### src/rtl/result_wb_if.sv
// Bundles the signals between the ALU, the result writeback buffer, the
// register file and the operand-forwarding path.
// Ports: none. Modport master = ALU/regfile/decode side, slave = buffer.
interface result_wb_if;
    // ALU result offer
    logic        invalid;
    logic [31:0] resultin;
    logic [4:0]  destreg;
    logic        inready;
    // register-file write port
    logic        regwrite;
    logic [4:0]  writereg;
    logic [31:0] writedata;
    logic        wbready;
    // operand forwarding lookup
    logic [4:0]  srcreg1;
    logic [4:0]  srcreg2;
    logic        fwd1hit;
    logic        fwd2hit;
    logic [31:0] fwd1data;
    logic [31:0] fwd2data;
    // occupancy
    logic [3:0]  pendcount;

    modport master (
        output invalid, resultin, destreg, wbready, srcreg1, srcreg2,
        input  inready, regwrite, writereg, writedata,
        input  fwd1hit, fwd2hit, fwd1data, fwd2data, pendcount
    );

    modport slave (
        input  invalid, resultin, destreg, wbready, srcreg1, srcreg2,
        output inready, regwrite, writereg, writedata,
        output fwd1hit, fwd2hit, fwd1data, fwd2data, pendcount
    );
endinterface

### src/rtl/result_wb.sv
// Purpose: FIFO of ALU results awaiting register-file writeback, with operand forwarding.
// Latency: a result pushed into an empty buffer is offered on regwrite one cycle later.
// Backpressure: inready drops when full (never combinationally from wbready); head holds while wbready=0.
// Ports: clk, rst_n (async active-low), bus (result_wb_if.slave: ALU offer,
// register-file write, forwarding lookup, pendcount).
module result_wb #(
    parameter int DEPTH = 2    // power of two, 2..8
) (
    input  logic       clk,
    input  logic       rst_n,
    result_wb_if.slave bus
);

    localparam int PW = $clog2(DEPTH);

    typedef enum logic [1:0] {
        EMPTY,
        PARTIAL,
        FULL
    } occ_t;

    logic [4:0]    mem_reg [DEPTH];
    logic [31:0]   mem_dat [DEPTH];
    logic [PW-1:0] rd_ptr;
    logic [PW-1:0] wr_ptr;
    logic [3:0]    count;
    logic [3:0]    count_nxt;
    occ_t          state;
    logic          push;
    logic          pop;

    // Occupancy state is a pure decode of count; count is the only state.
    always_comb begin
        state = PARTIAL;
        if (count == 4'd0) begin
            state = EMPTY;
        end else if (count == 4'(DEPTH)) begin
            state = FULL;
        end
    end

    // inready depends only on occupancy, so a full buffer refuses a new
    // result even in a cycle where the head is being written back.
    assign bus.inready = (state != FULL);
    assign bus.regwrite = (state != EMPTY);

    // Writes to r0 are accepted from the ALU but never stored.
    assign push = bus.invalid && bus.inready && (bus.destreg != 5'd0);
    assign pop  = bus.regwrite && bus.wbready;

    always_comb begin
        count_nxt = count;
        case ({push, pop})
            2'b10:   count_nxt = count + 4'd1;
            2'b01:   count_nxt = count - 4'd1;
            default: count_nxt = count;
        endcase
    end

    always_ff @(posedge clk or negedge rst_n) begin
        if (!rst_n) begin
            count  <= 4'd0;
            rd_ptr <= '0;
            wr_ptr <= '0;
            for (int i = 0; i < DEPTH; i++) begin
                mem_reg[i] <= 5'd0;
                mem_dat[i] <= 32'd0;
            end
        end else begin
            count <= count_nxt;
            if (push) begin
                mem_reg[wr_ptr] <= bus.destreg;
                mem_dat[wr_ptr] <= bus.resultin;
                // pointers are PW bits wide, so they wrap modulo DEPTH
                wr_ptr          <= wr_ptr + PW'(1);
            end
            if (pop) begin
                rd_ptr <= rd_ptr + PW'(1);
            end
        end
    end

    // Popped slots keep stale contents, so the head is gated when empty.
    assign bus.writereg  = (state == EMPTY) ? 5'd0  : mem_reg[rd_ptr];
    assign bus.writedata = (state == EMPTY) ? 32'd0 : mem_dat[rd_ptr];
    assign bus.pendcount = count;

    // Forwarding walks the occupied entries oldest to youngest so the
    // youngest match is the one left standing. Only stored entries are
    // searched; a result being pushed this cycle shows up next cycle.
    logic [PW-1:0] idx;

    always_comb begin
        idx          = '0;
        bus.fwd1hit  = 1'b0;
        bus.fwd2hit  = 1'b0;
        bus.fwd1data = 32'd0;
        bus.fwd2data = 32'd0;
        for (int i = 0; i < DEPTH; i++) begin
            idx = rd_ptr + PW'(i);
            if (4'(i) < count) begin
                if ((bus.srcreg1 != 5'd0) && (mem_reg[idx] == bus.srcreg1)) begin
                    bus.fwd1hit  = 1'b1;
                    bus.fwd1data = mem_dat[idx];
                end
                if ((bus.srcreg2 != 5'd0) && (mem_reg[idx] == bus.srcreg2)) begin
                    bus.fwd2hit  = 1'b1;
                    bus.fwd2data = mem_dat[idx];
                end
            end
        end
    end

endmodule

### src/flat_wrapper.sv
// flat-port wrapper written by rule: the top's interface ports become plain ports
module result_wb_flat 
#(
    parameter int DEPTH = 2                         
)
  (clk, rst_n, bus_invalid, bus_resultin, bus_destreg, bus_wbready, bus_srcreg1, bus_srcreg2, bus_inready, bus_regwrite, bus_writereg, bus_writedata, bus_fwd1hit, bus_fwd2hit, bus_fwd1data, bus_fwd2data, bus_pendcount);
  result_wb_if bus_i ();
  input  logic clk;
  input  logic rst_n;
  input wire logic [$bits(bus_i.invalid)-1:0] bus_invalid;
  input wire logic [$bits(bus_i.resultin)-1:0] bus_resultin;
  input wire logic [$bits(bus_i.destreg)-1:0] bus_destreg;
  input wire logic [$bits(bus_i.wbready)-1:0] bus_wbready;
  input wire logic [$bits(bus_i.srcreg1)-1:0] bus_srcreg1;
  input wire logic [$bits(bus_i.srcreg2)-1:0] bus_srcreg2;
  output wire logic [$bits(bus_i.inready)-1:0] bus_inready;
  output wire logic [$bits(bus_i.regwrite)-1:0] bus_regwrite;
  output wire logic [$bits(bus_i.writereg)-1:0] bus_writereg;
  output wire logic [$bits(bus_i.writedata)-1:0] bus_writedata;
  output wire logic [$bits(bus_i.fwd1hit)-1:0] bus_fwd1hit;
  output wire logic [$bits(bus_i.fwd2hit)-1:0] bus_fwd2hit;
  output wire logic [$bits(bus_i.fwd1data)-1:0] bus_fwd1data;
  output wire logic [$bits(bus_i.fwd2data)-1:0] bus_fwd2data;
  output wire logic [$bits(bus_i.pendcount)-1:0] bus_pendcount;
  assign bus_i.invalid = bus_invalid;
  assign bus_i.resultin = bus_resultin;
  assign bus_i.destreg = bus_destreg;
  assign bus_i.wbready = bus_wbready;
  assign bus_i.srcreg1 = bus_srcreg1;
  assign bus_i.srcreg2 = bus_srcreg2;
  assign bus_inready = bus_i.inready;
  assign bus_regwrite = bus_i.regwrite;
  assign bus_writereg = bus_i.writereg;
  assign bus_writedata = bus_i.writedata;
  assign bus_fwd1hit = bus_i.fwd1hit;
  assign bus_fwd2hit = bus_i.fwd2hit;
  assign bus_fwd1data = bus_i.fwd1data;
  assign bus_fwd2data = bus_i.fwd2data;
  assign bus_pendcount = bus_i.pendcount;
  result_wb #(.DEPTH(DEPTH)) u_core (.clk(clk), .rst_n(rst_n), .bus(bus_i));
endmodule
### config.mk
export PLATFORM = ihp-sg13g2
export DESIGN_NAME = result_wb_flat
export DESIGN_NICKNAME = d
export VERILOG_FILES = /design/src/rtl/result_wb_if.sv /design/src/rtl/result_wb.sv /design/src/flat_wrapper.sv
export SDC_FILE = /design/constraint.sdc
export NUM_CORES = 1
export LEC_CHECK = 0
export BUFFER_PORTS_ARGS = -buffer_cell sg13g2_buf_4
export CAP_MARGIN = 20
export CELL_PAD_IN_SITES_DETAIL_PLACEMENT = 2
export CELL_PAD_IN_SITES_GLOBAL_PLACEMENT = 2
export CORE_ASPECT_RATIO = 1.25
export CORE_MARGIN = 22
export CORE_UTILIZATION = 35
export DETAILED_ROUTE_END_ITERATION = 8
export PLACE_DENSITY = 0.9
export SETUP_SLACK_MARGIN = 0.05
export SLEW_MARGIN = 0
export SYNTH_ARGS = -nofsm -noshare
export SYNTH_HDL_FRONTEND = slang
export SYNTH_SLANG_ARGS = --single-unit
### constraint.sdc
create_clock -name clk -period 3.4 [get_ports clk]
set_input_delay 0.51 -clock clk [delete_from_list [all_inputs] [get_ports clk]]
set_output_delay 0.51 -clock clk [all_outputs]
set_load 0.005 [all_outputs]
### ihp-sg13g2_excerpts/config.mk
# Excerpt of ihp-sg13g2/config.mk
# A value set with ?= is a default, which the design's own settings replace.
export DONT_USE_CELLS += \
sg13g2_lgcp_1 \
sg13g2_sighold \
sg13g2_slgcp_1 \
sg13g2_dfrbp_2
export CORE_MARGIN ?= 17.5
export PLACE_DENSITY ?= 0.65
export MIN_ROUTING_LAYER    ?= Metal2
export MAX_ROUTING_LAYER    ?= Metal5
### ihp-sg13g2_excerpts/tech.lef
# Excerpt of ihp-sg13g2/lef/sg13g2_tech.lef
LAYER Metal1
  TYPE ROUTING ;
  DIRECTION HORIZONTAL ;
  PITCH 0.42 ;
  WIDTH 0.16 ;
END Metal1
LAYER Metal2
  TYPE ROUTING ;
  DIRECTION VERTICAL ;
  PITCH 0.48 ;
  WIDTH 0.20 ;
END Metal2
LAYER Metal3
  TYPE ROUTING ;
  DIRECTION HORIZONTAL ;
  PITCH 0.42 ;
  WIDTH 0.20 ;
END Metal3
LAYER Metal4
  TYPE ROUTING ;
  DIRECTION VERTICAL ;
  PITCH 0.48 ;
  WIDTH 0.20 ;
END Metal4
LAYER Metal5
  TYPE ROUTING ;
  DIRECTION HORIZONTAL ;
  PITCH 0.42 ;
  WIDTH 0.20 ;
END Metal5
# Excerpt of ihp-sg13g2/lef/sg13g2_stdcell.lef
SITE CoreSite
  CLASS CORE ;
  SIZE 0.48 BY 3.78 ;
END CoreSite
### ihp-sg13g2_excerpts/setRC.tcl
# Excerpt of ihp-sg13g2/setRC.tcl
# kohm/um and pF/um, for estimates until the routed wires are extracted.
set_layer_rc -layer Metal2 -resistance 2.53519E-03 -capacitance 1.69121E-04
set_layer_rc -layer Metal3 -resistance 1.54329E-03 -capacitance 1.82832E-04
set_layer_rc -layer Metal4 -resistance 6.31424E-04 -capacitance 1.66454E-04
set_layer_rc -layer Metal5 -resistance 6.84051E-04 -capacitance 8.57431E-05
set_wire_rc -signal -resistance 2.07259E-03 -capacitance 1.73072E-04
set_wire_rc -clock -resistance 2.48603E-03 -capacitance 1.44812E-04
### ihp-sg13g2_excerpts/cells.lib
/* Parts of the Liberty data used for synthesis and timing (excerpt, values as in the source). It
   holds, for a selection of cell families, the type with the most total area after synthesis of run
   1. Some cells of the worst setup path after layout of run 1 are included. Some of that path's
   arcs have their delay table, with only the index points near the path's slews and loads. Of an
   arc's conditions, only those that set its delay on the path are kept. Other cells, attributes and
   tables are omitted. */
/* ihp-sg13g2/lib/sg13g2_stdcell_typ_1p20V_25C.lib */
library (sg13g2_stdcell_typ_1p20V_25C) {
  delay_model : table_lookup;
  capacitive_load_unit (1,pf);
  leakage_power_unit : "1pW";
  time_unit : "1ns";
  voltage_unit : "1V";
  nom_temperature : 25;
  nom_voltage : 1.2;
  operating_conditions (sg13g2_stdcell_typ_1p20V_25C) {
    process : 1;
    temperature : 25;
    voltage : 1.2;
  }
  lu_table_template (TIMING_DELAY_7x7ds1) {
    variable_1 : input_net_transition;
    variable_2 : total_output_net_capacitance;
  }
  cell (sg13g2_buf_2) {
    area : 9.072;
    pin (X) {
      direction : "output";
      function : "A";
      timing () {
        related_pin : "A";
        timing_sense : positive_unate;
        timing_type : combinational;
        cell_rise (TIMING_DELAY_7x7ds1) {
          index_1 ("0.0186, 0.0966, 0.174, 0.3294, 0.6408, 1.263");
          index_2 ("0.0468, 0.078");
          values ( \
            "0.126202, 0.169967", \
            "0.164723, 0.20844", \
            "0.190429, 0.234213", \
            "0.229717, 0.272788", \
            "0.287749, 0.330368", \
            "0.368462, 0.411913" \
          );
        }
      }
    }
    pin (A) {
      direction : "input";
      capacitance : 0.00261926;
    }
  }
  cell (sg13g2_dfrbpq_1) {
    area : 48.9888;
    cell_leakage_power : 510.516;
    pin (Q) {
      direction : "output";
      function : "IQ";
      timing () {
        related_pin : "CLK";
        timing_sense : non_unate;
        timing_type : rising_edge;
        cell_rise (TIMING_DELAY_7x7ds1) {
          index_1 ("0.0186, 0.0966, 0.174");
          index_2 ("0.0234, 0.039, 0.0648");
          values ( \
            "0.221556, 0.264872, 0.336742", \
            "0.259702, 0.303134, 0.374646", \
            "0.28525, 0.328671, 0.400172" \
          );
        }
      }
    }
    pin (CLK) {
      direction : "input";
      capacitance : 0.00276968;
    }
    pin (D) {
      direction : "input";
      capacitance : 0.00141962;
    }
    pin (RESET_B) {
      direction : "input";
      capacitance : 0.00508666;
    }
    ff (IQ,IQN) {
      clear : "RESET_B'";
      clocked_on : "CLK";
      next_state : "D";
    }
  }
  cell (sg13g2_mux2_1) {
    area : 18.144;
    cell_leakage_power : 246.339;
    pin (X) {
      direction : "output";
      function : "(!S*A0)+(S*A1)";
    }
    pin (A0) {
      direction : "input";
      capacitance : 0.00278055;
    }
    pin (A1) {
      direction : "input";
      capacitance : 0.00288461;
    }
    pin (S) {
      direction : "input";
      capacitance : 0.00505031;
    }
  }
  cell (sg13g2_mux2_2) {
    area : 19.9584;
    pin (X) {
      direction : "output";
      function : "(!S*A0)+(S*A1)";
      timing () {
        related_pin : "S";
        timing_sense : negative_unate;
        timing_type : combinational;
        when : "(A0 * !A1)";
        cell_fall (TIMING_DELAY_7x7ds1) {
          index_1 ("0.0966, 0.174, 0.3294");
          index_2 ("0.001, 0.0468, 0.078");
          values ( \
            "0.193317, 0.272163, 0.310003", \
            "0.214624, 0.293276, 0.331283", \
            "0.245266, 0.323874, 0.36169" \
          );
        }
      }
    }
    pin (A0) {
      direction : "input";
      capacitance : 0.00277208;
    }
    pin (A1) {
      direction : "input";
      capacitance : 0.00287527;
    }
    pin (S) {
      direction : "input";
      capacitance : 0.00504218;
    }
  }
  cell (sg13g2_nand2_1) {
    area : 7.2576;
    pin (Y) {
      direction : "output";
      function : "!(A*B)";
      timing () {
        related_pin : "A";
        timing_sense : negative_unate;
        timing_type : combinational;
        cell_fall (TIMING_DELAY_7x7ds1) {
          index_1 ("0.0186, 0.0966");
          index_2 ("0.001, 0.0234, 0.039");
          values ( \
            "0.0301493, 0.124142, 0.187883", \
            "0.0529312, 0.165599, 0.230177" \
          );
        }
      }
    }
    pin (A) {
      direction : "input";
      capacitance : 0.00288593;
    }
    pin (B) {
      direction : "input";
      capacitance : 0.00297812;
    }
  }
  cell (sg13g2_nand3_1) {
    area : 9.072;
    cell_leakage_power : 87.1848;
    pin (Y) {
      direction : "output";
      function : "!(A*B*C)";
    }
    pin (A) {
      direction : "input";
      capacitance : 0.00287977;
    }
    pin (B) {
      direction : "input";
      capacitance : 0.00300949;
    }
    pin (C) {
      direction : "input";
      capacitance : 0.00297917;
    }
  }
  cell (sg13g2_nor2_1) {
    area : 7.2576;
    cell_leakage_power : 82.9235;
    pin (Y) {
      direction : "output";
      function : "!(A+B)";
    }
    pin (A) {
      direction : "input";
      capacitance : 0.00304068;
    }
    pin (B) {
      direction : "input";
      capacitance : 0.00291906;
    }
  }
  cell (sg13g2_nor3_2) {
    area : 16.3296;
    pin (Y) {
      direction : "output";
      function : "!(A+B+C)";
      timing () {
        related_pin : "C";
        timing_sense : negative_unate;
        timing_type : combinational;
        cell_rise (TIMING_DELAY_7x7ds1) {
          index_1 ("0.0186, 0.0966, 0.174");
          index_2 ("0.0468, 0.078");
          values ( \
            "0.253526, 0.390759", \
            "0.282839, 0.420789", \
            "0.313448, 0.451341" \
          );
        }
      }
    }
    pin (A) {
      direction : "input";
      capacitance : 0.00575969;
    }
    pin (B) {
      direction : "input";
      capacitance : 0.0057518;
    }
    pin (C) {
      direction : "input";
      capacitance : 0.00557185;
    }
  }
  cell (sg13g2_xnor2_1) {
    area : 14.5152;
    pin (Y) {
      direction : "output";
      function : "!(A^B)";
      timing () {
        related_pin : "B";
        timing_sense : non_unate;
        timing_type : combinational;
        cell_rise (TIMING_DELAY_7x7ds1) {
          index_1 ("0.0186, 0.0966");
          index_2 ("0.001, 0.0234");
          values ( \
            "0.04714, 0.18021", \
            "0.0754391, 0.216223" \
          );
        }
      }
    }
    pin (A) {
      direction : "input";
      capacitance : 0.00562179;
    }
    pin (B) {
      direction : "input";
      capacitance : 0.00508831;
    }
  }
}
Word-level counts from Yosys, hierarchy flattened:

Cells that the tools add are included.

* bits in registers: 80
* input bits: 51
* output and inout bits: 109
* word-level logic and storage cells: 82

* add/sub/neg operators: 4
* order comparisons: 6
* eq/ne operators: 8
* muxes and demuxes: 39
* bitwise logic cells: 3
* reductions and logical operators: 15

Operators by type and width (number)
* two-way mux 32 bit: 16
* bitwise mux 64 bit: 1
* two-way mux 5 bit: 8
* demux 32 bit (select 1 bit): 1
* equality test 5 bit: 4
* nonzero test 5 bit: 3
* bitwise mux 10 bit: 1
* logical AND 1 bit: 8
* less-than comparator 1 x 4 -> 1 bit (first input constant): 2
* two-way mux 1 bit: 8
* case mux 4 bit (2 select lines): 1
* >= comparator 2 bit (second input constant): 3
* NOT 1 -> 2 bit: 3
* demux 5 bit (select 1 bit): 1
* adder 4 x 1 -> 4 bit (second input constant): 1
* equality test 4 x 2 -> 1 bit (second input constant): 1
* zero test 4 bit: 1
* two-way mux 2 bit: 2
* nonzero test 2 bit: 2
* subtractor 4 x 1 -> 4 bit (second input constant): 1
* adder 1 bit (second input constant): 2
* equality test 2 x 1 -> 1 bit (second input constant): 1
* equality test 2 bit (second input constant): 1
* zero test 2 bit: 1
* other kinds (2): 2

Logic depth before layout (Yosys ltp):

Gate-level depths: netlist of run 1.

* word-level depth: 10
* mapped depth: 9
* gate-level depth less buffers: 5

Worst setup path after synthesis of run 1:

Ideal clock, no wire load.

* kind: input port to output port
* from: in bus_srcreg1[3]
* to: out bus_fwd1data[10]
* arrival: 1.238 ns
* required time: 2.890 ns
* path slack: 1.652 ns
* stages on the path: 8
* path buffers: 3
* cells stage by stage: nor4_1 -> nand2b_1 -> buf_1 -> nand2_1 -> nor3_2 -> buf_8 -> buf_16 -> mux2_1

* word-level cells in the longest chain between the ends: 6
* elaborated cells on any way between the ends: 9
* those cells by class: eq/ne: 2; mux: 4; reduce/logical: 3

RTL lines
* from (decl): RTL line flat_wrapper.sv:14 `input wire logic [$bits(bus_i.srcreg1)-1:0] bus_srcreg1;`
* equality test 5 bit / nonzero test 5 bit (equally long branches): RTL line result_wb.sv:102 `if ((bus.srcreg1 != 5'd0) && (mem_reg[idx] == bus.srcreg1)) begin`
* logical AND 1 bit: RTL line result_wb.sv:102
* two-way mux 32 bit: RTL line result_wb.sv:102
* two-way mux 32 bit: RTL line result_wb.sv:101 `if (4'(i) < count) begin`
* two-way mux 32 bit: RTL line result_wb.sv:102
* two-way mux 32 bit *: RTL line result_wb.sv:101
* to (decl): RTL line flat_wrapper.sv:22 `output wire logic [$bits(bus_i.fwd1data)-1:0] bus_fwd1data;`

Every way passes the cells marked *; elsewhere a longest branch is shown, timed or not.

Final worst setup path of run 1:

* from: reg u_core.rd_ptr
* to: out bus_fwd2data[19]

* word-level cells in the longest chain between the ends: 10
* elaborated cells on any way between the ends: 23
* those cells by class: add/sub: 1; eq/ne: 2; mux: 16; bitwise: 2; reduce/logical: 2

RTL lines
* from (decl): RTL line result_wb.sv:24 `logic [PW-1:0] rd_ptr;`
* from (signal assigned): RTL line result_wb.sv:78 `rd_ptr <= rd_ptr + PW'(1);`
* NOT 1 -> 2 bit (not written as such): RTL line result_wb.sv:106, result_wb.sv:108
* two-way mux 5 bit (not written as such) (3 in a row): RTL line result_wb.sv:106 `if ((bus.srcreg2 != 5'd0) && (mem_reg[idx] == bus.srcreg2)) begin`
* equality test 5 bit: RTL line result_wb.sv:106
* logical AND 1 bit: RTL line result_wb.sv:106
* two-way mux 32 bit: RTL line result_wb.sv:106
* two-way mux 32 bit: RTL line result_wb.sv:101
* two-way mux 32 bit: RTL line result_wb.sv:106
* two-way mux 32 bit *: RTL line result_wb.sv:101
* to (decl): RTL line flat_wrapper.sv:23 `output wire logic [$bits(bus_i.fwd2data)-1:0] bus_fwd2data;`

Every way passes the cells marked *; elsewhere a longest branch is shown, timed or not. The select of a mux whose other input is x is not followed.

Use of the excerpt's cells after synthesis of run 1:

Cells by type
* dfrbpq_1: number 80, total area 3919.1 um2
* mux2_1: number 158, total area 2866.8 um2
* nand3_1: number 69, total area 626.0 um2
* nor2_1: number 70, total area 508.0 um2
* mux2_2: number 22, total area 439.1 um2
* xnor2_1: number 24, total area 348.4 um2
* nand2_1: number 41, total area 297.6 um2
* buf_2: number 5, total area 45.4 um2
* nor3_2: number 2, total area 32.7 um2
* other types (17): number 161, total area 2093.8 um2
* all cells: number 632, total area 11176.7 um2

Worst setup path after layout of run 1, arc by arc:

Loads are pin plus wire capacitance. Wire resistance can move a delay away from a plain table lookup.

* kind: flip-flop to output port
* launch clock arrival: 0.2909 ns

Arcs
* dfrbpq_1: pins CLK -> Q, edges rise -> rise, input wire delay 0.0000 ns, slew at the input 0.0270 ns, fanout 8, load 0.0401 pF, cell delay 0.2719 ns
* buf_2: pins A -> X, edges rise -> rise, input wire delay 0.0003 ns, slew at the input 0.1675 ns, fanout 8, load 0.0496 pF, cell delay 0.1914 ns
* buf_1: pins A -> X, edges rise -> rise, input wire delay 0.0016 ns, slew at the input 0.1088 ns, fanout 6, load 0.0309 pF, cell delay 0.1732 ns
* mux2_2: pins S -> X, edges rise -> fall, input wire delay 0.0006 ns, slew at the input 0.1319 ns, fanout 2, load 0.0130 pF, cell delay 0.2236 ns
* xnor2_1: pins B -> Y, edges fall -> rise, input wire delay 0.0002 ns, slew at the input 0.0502 ns, fanout 1, load 0.0039 pF, cell delay 0.0764 ns
* nand2_1: pins A -> Y, edges rise -> fall, input wire delay 0.0000 ns, slew at the input 0.0660 ns, fanout 1, load 0.0063 pF, cell delay 0.0688 ns
* nor3_2: pins C -> Y, edges fall -> rise, input wire delay 0.0001 ns, slew at the input 0.0611 ns, fanout 8, load 0.0530 pF, cell delay 0.2964 ns
* buf_2: pins A -> X, edges rise -> rise, input wire delay 0.0004 ns, slew at the input 0.3541 ns, fanout 8, load 0.0642 pF, cell delay 0.2568 ns
* buf_1: pins A -> X, edges rise -> rise, input wire delay 0.0032 ns, slew at the input 0.1390 ns, fanout 8, load 0.0596 pF, cell delay 0.2608 ns
* mux2_2: pins S -> X, edges rise -> fall, input wire delay 0.0022 ns, slew at the input 0.2470 ns, fanout 1, load 0.0054 pF, cell delay 0.2366 ns
* buf_4: pins A -> X, edges fall -> fall, input wire delay 0.0001 ns, slew at the input 0.0402 ns, fanout 1, load 0.0100 pF, cell delay 0.0790 ns

* arrival: 2.4345 ns
* required time: 2.8900 ns
* path slack: 0.4555 ns

==> results.md, run 1 <==
* Post-synth top cells: 158 x mux2_1, 80 x dfrbpq_1, 70 x nor2_1
* Count leader, synth: mux2_1
* Sequential Power Share at around a third
* Die H at 244 um
* Worst path slowest cell: nor3_2
* Worst hold path type: reg2reg
* Placer Congestion at ~0.55
* DRC at 0
* Die ar. at 49700 um^2
* H-tree levels at 4
* Drt first-iter violations at about 230
* First-pass GRT wire length at 46000 um
* Routed Antenna Nets at 0
* Worst slew pin tran at between 500 and 600 ps
* Setup CP Type: reg2out
* Die X at between 200 and 250 um
* CP Launch Point: u_core.rd_ptr
* Fin crit share at 86.6%
* Min Tclk post-route at between 2000 and 3000 ps
* Avg WL per Cell at 35.9 um
* Maximum clock frequency at between 300 and 400 MHz
* Max-Cap Viols at 0
* Synth Cell Area at around 11000 um^2
* Hold Path End: u_core.mem_reg[4]
* Clock buffer count from CTS at 17
* Synth top area cells: dfrbpq_1 35%, mux2_1 26%, nand3_1 5.6%
* DRT Pass-1 Iters at 4
* ANT cells at 0
* Core Box Area at 31300 um^2
* Switching Share at between 30% and 40%
* Hold_ws at 306 ps
* Area share of the largest cell type after synthesis at between 30% and 40%
* HPWL after detailed placement at ~25000 um
* Ports at between 150 and 200
* Ratio of cells with drive above 1 in the final layout at 25.1%
* Final Hold Vio Count at 0
* Hold bufs inserted after CTS at 0
* PostCTS Resize Cnt at 0
* Cells after synthesis at 632
* Clk sinks at 80
* Routed wire length at around 30000 um
* Largest net degree at the start of global routing at 17
* Initial antenna violation count at 0
* Initial Util at a little over a third
* Max-fanout violation count at 1
* CP arrival at about 2400 ps
* Largest register FFs at 64
* Slowest Stage Delay on Critical Path at approximately 300 ps
* Top Family by Delay on Critical Path: buffers and inverters
* Failing checks: max-fanout violations
* Vias at between 5000 and 6000
* Crit path capture type: output port
* Buffers and inverters on the worst path at 5
* Peak VDD IR at between 5000 and 6000 uV
* Synthesized Nets at approximately 680
* NetSw at between 2 and 2.5 mW
* Leakage at between 1000 and 1500 nW
* Clk buf depth at 2
* Gr usage total at 8.25%
* Nets at a little under 900
* Pwr Density at approximately 460 nW/um^2
* Status: complete, but fails checks
* Int Pwr at ~4.3 mW
* Yosys reg bits at 80
* Reg2reg path depth at 8
* Yosys cell types at 26
* # port buffers at 159
* FF-to-FF setup slack at 1560 ps
* Crit path max fanout at 8
* CTS tree: done
* Final slew viol count at 0
* Yosys top cell by area: dfrbpq_1
* Vias per cell at ~6.1
* Crit start category: flip-flop
* Worst Hold Path Cells at 2
* Post CTS Setup Buffer Count at 0
* Comb pwr share at 49.7%
* Tapcell count at 0
* Site Rows at 52
* Avg Cell Area, Syn at 17.7 um^2
* Area grow syn2layout at 23.1%
* Synth Flop Type: dfrbpq_1
* Clock share of power at 15.9%
* RR Startpoint: u_core.bus.pendcount[0]
* WP data required at 2890 ps
* # setup viols final at 0
* Total negative setup slack at 0 ps
* Congestion Overflow GR at 0
* Worst rel slew slack at approximately 79%
* Final Skew at around 1.9 ps
* Worst-skew pair later-pin latency at approximately 290 ps
* Worst path cell trace: buf_2 > buf_1 > mux2_2 > xnor2_1 > nand2_1 > nor3_2 > buf_2 > buf_1 > mux2_2 > buf_4
* Clk slew on worst S/H paths at 30 ps
* Clock root buffer: buf_8
* Number of global-route vias before repair at a little under 6000
* RSZ-0062 raised after global routing: no
* Synth Warn # at 1
* Seq/Total Area, Yosys at 35.1%
* Hold path start: u_core.mem_reg[4]
* R2R Path End: u_core.mem_dat[45]
routing by layer:
metal / up-vias / routed length (um) / global-route usage, %
Metal1: 2653 / - / -
Metal2: 2414 / 17400 / 22.4
Metal3: 68 / 12200 / 11.8
Metal4: 0 / 405 / 0.127
Metal5: - / 0 / 0
power by group through the flow:
stage | clock network [mW] | logic [mW] | registers, mW
after floorplan | 0 | 2.22 | 2.09
after global placement | 0 | 3.06 | 2.17
after detailed placement | 0 | 3.16 | 2.20
after CTS | 1.02 | 3.19 | 2.19
after global routing | 1.06 | 3.46 | 2.24
final | 1.01 | 3.15 | 2.19
stage by stage:
step / setup slack [ps] / std cells / power (mW) / util, % / instance area (um^2)
after floorplan: 1650 / 632 / 4.30 / - / 11200
after global placement: 860 / 820 / 5.23 / 41.5 / 13000
after detailed placement: 750 / 820 / 5.36 / 41.5 / 13000
after CTS: 413 / 837 / 6.40 / 43.9 / 13800
after global routing: 247 / 837 / 6.76 / 43.9 / 13800
final: 455 / 837 / 6.35 / 43.9 / 13800
cell families after synthesis:
| logic type | after synthesis | synth area share [%] |
|---|---|---|
| mux | 180 | 29.6 |
| compound gates | 43 | 3.65 |
| buf+inv | 67 | 10.6 |
| simple gates | 238 | 18.0 |
| flops | 80 | 35.1 |
| xor+xnor | 24 | 3.12 |
worst reg2reg max path: stages (launching register included):
cell and delay [ps]:
dfrbpq_1 180, buf_1 150, nor3_1 130, nand2_1 140, nand2_1 140, or2_1 190, buf_1 280, buf_1 300
mux2_1 220
layout by cell type, fill, tap and decap left out, drive strengths merged:
master  Yosys  layout
nor2       70      70
nand3      69      69
a21oi      34      34
dfrbpq     80      80
a21o        3       3
nor2b       7       7
nor4        4       4
o21ai       5       5
mux2      180     180
a22oi       1       1
nand2b     35      35
nand4       5       5
nor3        4       4
or2         3       3
buf        61     266
xnor2      24      24
nand2      41      41
inv         6       6
worst max path at each step:
stage                       end  slack, ps  cells after the start
2_1_floorplan  bus_fwd1data[10]       1650                      8
3_3_place_gp   bus_fwd2data[19]        860                     10
3_5_place_dp   bus_fwd2data[19]        750                     10
4_1_cts        bus_fwd2data[19]        410                     10
5_1_grt        bus_fwd2data[19]        250                     10
6_report       bus_fwd2data[19]        460                     10
layout make-up:
class                           count  area (um^2)
Timing Repair Buffer              249         2980
Fill cell                        2033        17600
Sequential cell                    80         3920
Clock buffer                       17          749
Inverter                            6         32.7
Multi-Input combinational cell    485         6070
No activity file was read; power rests on OpenSTA's default activity.
==> run 2, diff against run 1 <==
CELL_PAD_IN_SITES_DETAIL_PLACEMENT = 1   (was 2)
CELL_PAD_IN_SITES_GLOBAL_PLACEMENT = 1   (was 2)
PLACE_DENSITY = 0.79   (was 0.9)
==> results.md, run 2 (synthesized netlist as in run 1, its figures left out) <==
* Status: complete, but fails checks
* Failing checks: max-fanout violations
* Placer Congestion at ~0.55
* Setup slack after layout at 528 ps
* Pwr Density at 452 nW/um^2
* Crit path capture type: output port
* Placed Area at 13000 um^2
* Switching Share at between 30% and 40%
* First-pass GRT wire length at between 40000 and 50000 um
* Clock share of power at between 10% and 20%
* Ports at between 150 and 200
* Congestion Overflow GR at 0
* DRC at 0
* Clk slew on worst S/H paths at about 30 ps
* Tapcell count at 0
* Maximum clock frequency at 348 MHz
* Number of global-route vias before repair at 5453
* Site Rows at 52
* PostCTS Resize Cnt at 0
* H-tree levels at 4
* Ratio of cells with drive above 1 in the final layout at about a quarter
* Drt first-iter violations at about 200
* Area grow syn2layout at 22.8%
* Final slew viol count at 0
* Initial Util at 35.7%
* DRT Pass-1 Iters at 4
* Setup CP Type: reg2out
* WP data required at around 2900 ps
* HPWL after detailed placement at roughly 23000 um
* Vias per cell at approximately 6.0
* Comb pwr share at about half
* Die H at ~240 um
* Worst path cell trace: buf_2 > buf_2 > mux2_2 > xnor2_1 > nand4_1 > buf_4 > buf_1 > nor2_1 > mux2_1 > buf_4
* Final Hold Vio Count at 0
* Crit path max fanout at 8
* Int Pwr at approximately 4.3 mW
* # setup viols final at 0
* Final Skew at 5.60 ps
* Routed wire length at ~27000 um
* Post CTS Setup Buffer Count at 0
* Die X at a little over 200 um
* Leakage at 1140 nW
* Initial antenna violation count at 0
* RSZ-0062 raised after global routing: no
* Worst hold path type: reg2reg
* Setup WS pre-CTS at between 700 and 800 ps
* Largest net degree at the start of global routing at 17
* Worst slew pin tran at roughly 600 ps
* Worst path slowest cell: nand4_1
* Core Box Area at between 30000 and 40000 um^2
* CTS tree: done
* Min Tclk post-route at 2870 ps
* Worst-skew pair later-pin latency at between 200 and 300 ps
* Gr usage total at 7.41%
* Commonest non-fill, non-tap cell in the layout: buf_4
* Post-route cell area at around 14000 um^2
* Worst rel slew slack at between 70 and 80%
* Vias at 4988
* # port buffers at 159
* Fin crit share at 84.5%
* Crit start category: flip-flop
* Total negative setup slack at 0 ps
* Clk buf depth at 2
* Routed wl Metal3 at 10900 um
* Wire length on Metal2 at 15500 um
* Most frequent cells in the layout: 160 x buf_4, 158 x mux2_1, 80 x dfrbpq_1
* NetSw at 1.91 mW
* Clk sinks at 80
* Clock buffer count from CTS at 17
* Nets at just under 900
* CP arrival at about 2400 ps
* Avg WL per Cell at approximately 33 um
* Hold bufs inserted after CTS at 0
* Max-fanout violation count at 1
* Max-Cap Viols at 0
* Die ar. at about 50000 um^2
* ANT cells at 0
* Peak VDD IR at about 5400 uV
* Routed Antenna Nets at 0
* Slowest Stage Delay on Critical Path at 510 ps
* Sequential Power Share at a little over a third
* Metal4 WL at approximately 730 um
* Largest register FFs at 64
* Clock root buffer: buf_8
run 2: cell count changes in the layout (fill, tap and decap cells not counted), sizes merged:
cell  before  now
buf      266  262
run 2: path summary, 6_finish.rpt:
check / from / to / slack [ps] / depth (start not counted)
worst max-delay path: u_core.rd_ptr / bus_fwd1data[14] / 530 / 10
worst min-delay path: u_core.mem_reg[4] / u_core.mem_reg[4] / 300 / 2
worst max register to register: u_core.bus.pendcount[0] / u_core.mem_dat[12] / 1680 / 7
worst min register to register: u_core.mem_reg[4] / u_core.mem_reg[4] / 300 / 2
max in group asynchronous: rst_n / u_core.mem_dat[21] / 2100 / 5
min in group asynchronous: rst_n / u_core.mem_dat[34] / 430 / 1
run 2: cell type report:
class,count,area [um^2]
fillers,2119,17600
multi-input cells,485,6070
flip-flops and latches,80,3920
repair buffers,245,2950
clock buffers,17,749
inverters,6,32.7
run 2: worst max-delay path: cells and delay by family, from the launching register on:
kind | cells | cell delay (ps)
DFF | 1 | 260
and+or+nand+nor | 2 | 600
buffers and inverters | 5 | 800
xor gates and xnor gates | 1 | 80
muxes | 2 | 330
run 2: metal layers:
| metal | vias up | share of wire, % | global-route usage [%] |
|---|---|---|---|
| Metal5 | - | 0 | 0 |
| Metal4 | 0 | 2.7 | 0.326 |
| Metal3 | 80 | 40 | 10.6 |
| Metal2 | 2267 | 57 | 19.9 |
| Metal1 | 2641 | - | - |
run 2: metrics by stage:
stage / std cells / utilization [%] / hold slack [ps] / total power [mW]
floorplan: 632 / - / 269 / 4.30
global placement: 816 / 41.4 / 280 / 5.20
detailed placement: 816 / 41.4 / 292 / 5.27
CTS: 833 / 43.8 / 300 / 6.29
global route: 833 / 43.8 / 321 / 6.64
finish: 833 / 43.8 / 299 / 6.21
run 2: power groups by stage:
stage / logic, mW / clock network (mW) / registers [mW]
floorplan: 2.22 / 0 / 2.09
global placement: 3.03 / 0 / 2.17
detailed placement: 3.08 / 0 / 2.18
CTS: 3.10 / 1.02 / 2.18
global route: 3.36 / 1.06 / 2.22
finish: 3.04 / 1.00 / 2.16
==> run 3, diff against run 2 <==
PLACE_DENSITY = 0.82   (was 0.79)
clock period = 2.5 ns   (was 3.4 ns; I/O delays follow)
==> results.md, run 3 (synthesized netlist as in run 1, its figures left out) <==
* # port buffers at approximately 160
* Die H at approximately 240 um
* Max-fanout violation count at 1
* Drt first-iter violations at 260
* Final Skew at 9.31 ps
* Worst-skew pair later-pin latency at ~300 ps
* Crit start category: flip-flop
* Area grow syn2layout at 23.8%
* Vias per cell at roughly 6.1
* Final slew viol count at 0
* Fin crit share at 91.4%
* First-pass GRT wire length at around 42000 um
* Crit path capture type: output port
* Hold_ws at 271 ps
* Initial Util at 35.7%
* Final Hold Vio Count at 0
* Clk slew on worst S/H paths at approximately 30 ps
* Pwr Density at about 620 nW/um^2
* Total negative setup slack at 0 ps
* Vias at between 5000 and 6000
* Post-route cell area at 13800 um^2
* Fillcell total at roughly 2100
* Routed wire length at 28500 um
* Die ar. at roughly 50000 um^2
* Peak VDD IR at around 6300 uV
* CP Launch Point: u_core.rd_ptr
* Clock root buffer: buf_8
* FF-to-FF setup slack at 900 ps
* Clk sinks at 80
* Placed Area at roughly 13000 um^2
* Initial antenna violation count at 0
* Number of global-route vias before repair at between 5000 and 6000
* Site Rows at 52
* Routed wl Metal3 at around 12000 um
* Routed Antenna Nets at 0
* Hold Path End: u_core.mem_dat[53]
* Ports at 160
* HPWL after detailed placement at 23600 um
* DRC at 0
* Ratio of cells with drive above 1 in the final layout at a little over a quarter
* Avg WL per Cell at 33.9 um
* Hold path start: bus_resultin[21]
* Tapcell count at 0
* Status: complete, but fails checks
* Nets at between 800 and 900
* Commonest non-fill, non-tap cell in the layout: buf_4
* Min Tclk post-route at ~2300 ps
* Setup WS pre-CTS at between 300 and 400 ps
* Worst Hold Path Cells at 2
* Wire length on Metal2 at around 16000 um
* ANT cells at 0
* FF+latch area at 3920 um^2
* Metal4 WL at between 500 and 600 um
* Die X at 204 um
* Setup CP Type: reg2out
* Most frequent cells in the layout: 163 x buf_4, 158 x mux2_1, 79 x dfrbpq_1
* Setup slack after layout at about 210 ps
* Crit path max fanout at 8
* Largest register FFs at 64
* Worst slew pin tran at 467 ps
* WP data required at around 2100 ps
* Clk buf depth at 2
* Multi-input gate area at between 6000 and 7000 um^2
* Failing checks: max-fanout violations
* CTS tree: done
* RSZ-0062 raised after global routing: no
* Worst hold path type: in2reg
* Largest net degree at the start of global routing at 17
* Reg2reg path depth at 8
* Max-Cap Viols at 0
* Core Box Area at 31300 um^2
* Maximum clock frequency at 438 MHz
* # setup viols final at 0
* R2R Path End: u_core.mem_dat[54]
* Placer Congestion at between 0.5 and 0.6
* H-tree levels at 4
* Worst rel slew slack at 81.4%
* Clock buffer count from CTS at 17
* Leakage at ~1100 nW
* Congestion Overflow GR at 0
* RR Startpoint: u_core.bus.pendcount[2]
* Gr usage total at 7.68%
* DRT Pass-1 Iters at 5
* CP arrival at about 1900 ps
==> run 3: changes by cell type in the layout (fill, tap and decap cells not counted), sizes merged <==
cell  change
buf       +8
==> run 3: worst max path at each step <==
stage,to,slack (ps),cells after the start
floorplan,bus_fwd2data[11],950,8
global placement,bus_fwd1data[23],370,8
detailed placement,bus_fwd1data[8],350,11
CTS,bus_fwd1data[8],60,11
global route,bus_fwd2data[10],80,9
finish,bus_fwd2data[10],210,9
==> run 3: timing repair <==
item	4_1_cts	5_1_grt
gates resized for setup	1	7
setup buffers	1	0
hold buffers	0	0
endpoints found under the setup margin	31	31
gates cloned	0	0
pin swaps	1	0
==> run 3: through the flow <==
step	cells	util [%]	total power, mW
6_report	841	44.2	8.55
2_1_floorplan	632	-	5.85
3_3_place_gp	823	41.6	7.09
4_1_cts	841	44.1	8.64
5_1_grt	841	44.2	9.11
3_5_place_dp	823	41.6	7.21
==> run 3: critical path: stages (launching register included) <==
cell and delay, ps:
dfrbpq_2 230, buf_2 150, mux2_2 230, xnor2_1 130
buf_1 210, buf_1 230, nand3_1 140, nor2_1 90
mux2_1 120, buf_4 90
==> run 3: final cells by class <==
type | count | area share (%)
Clock buffer | 17 | 5.42
Multi-Input combinational cell | 485 | 43.9
Timing Repair Buffer | 253 | 22.1
Inverter | 6 | 0.236
Sequential cell | 80 | 28.3
==> run 3: per-layer routing <==
| layer | up-vias | share of wire (%) | global-route usage (%) |
|---|---|---|---|
| Metal5 | - | 0 | 0 |
| Metal3 | 95 | 41 | 11.0 |
| Metal4 | 0 | 1.8 | 0.0543 |
| Metal2 | 2356 | 57 | 20.9 |
| Metal1 | 2660 | - | - |
==> run 3: power breakdown <==
group | switching, mW | internal (mW)
logic | 1.93 | 2.30
clock network | 0.420 | 0.956
registers | 0.327 | 2.62
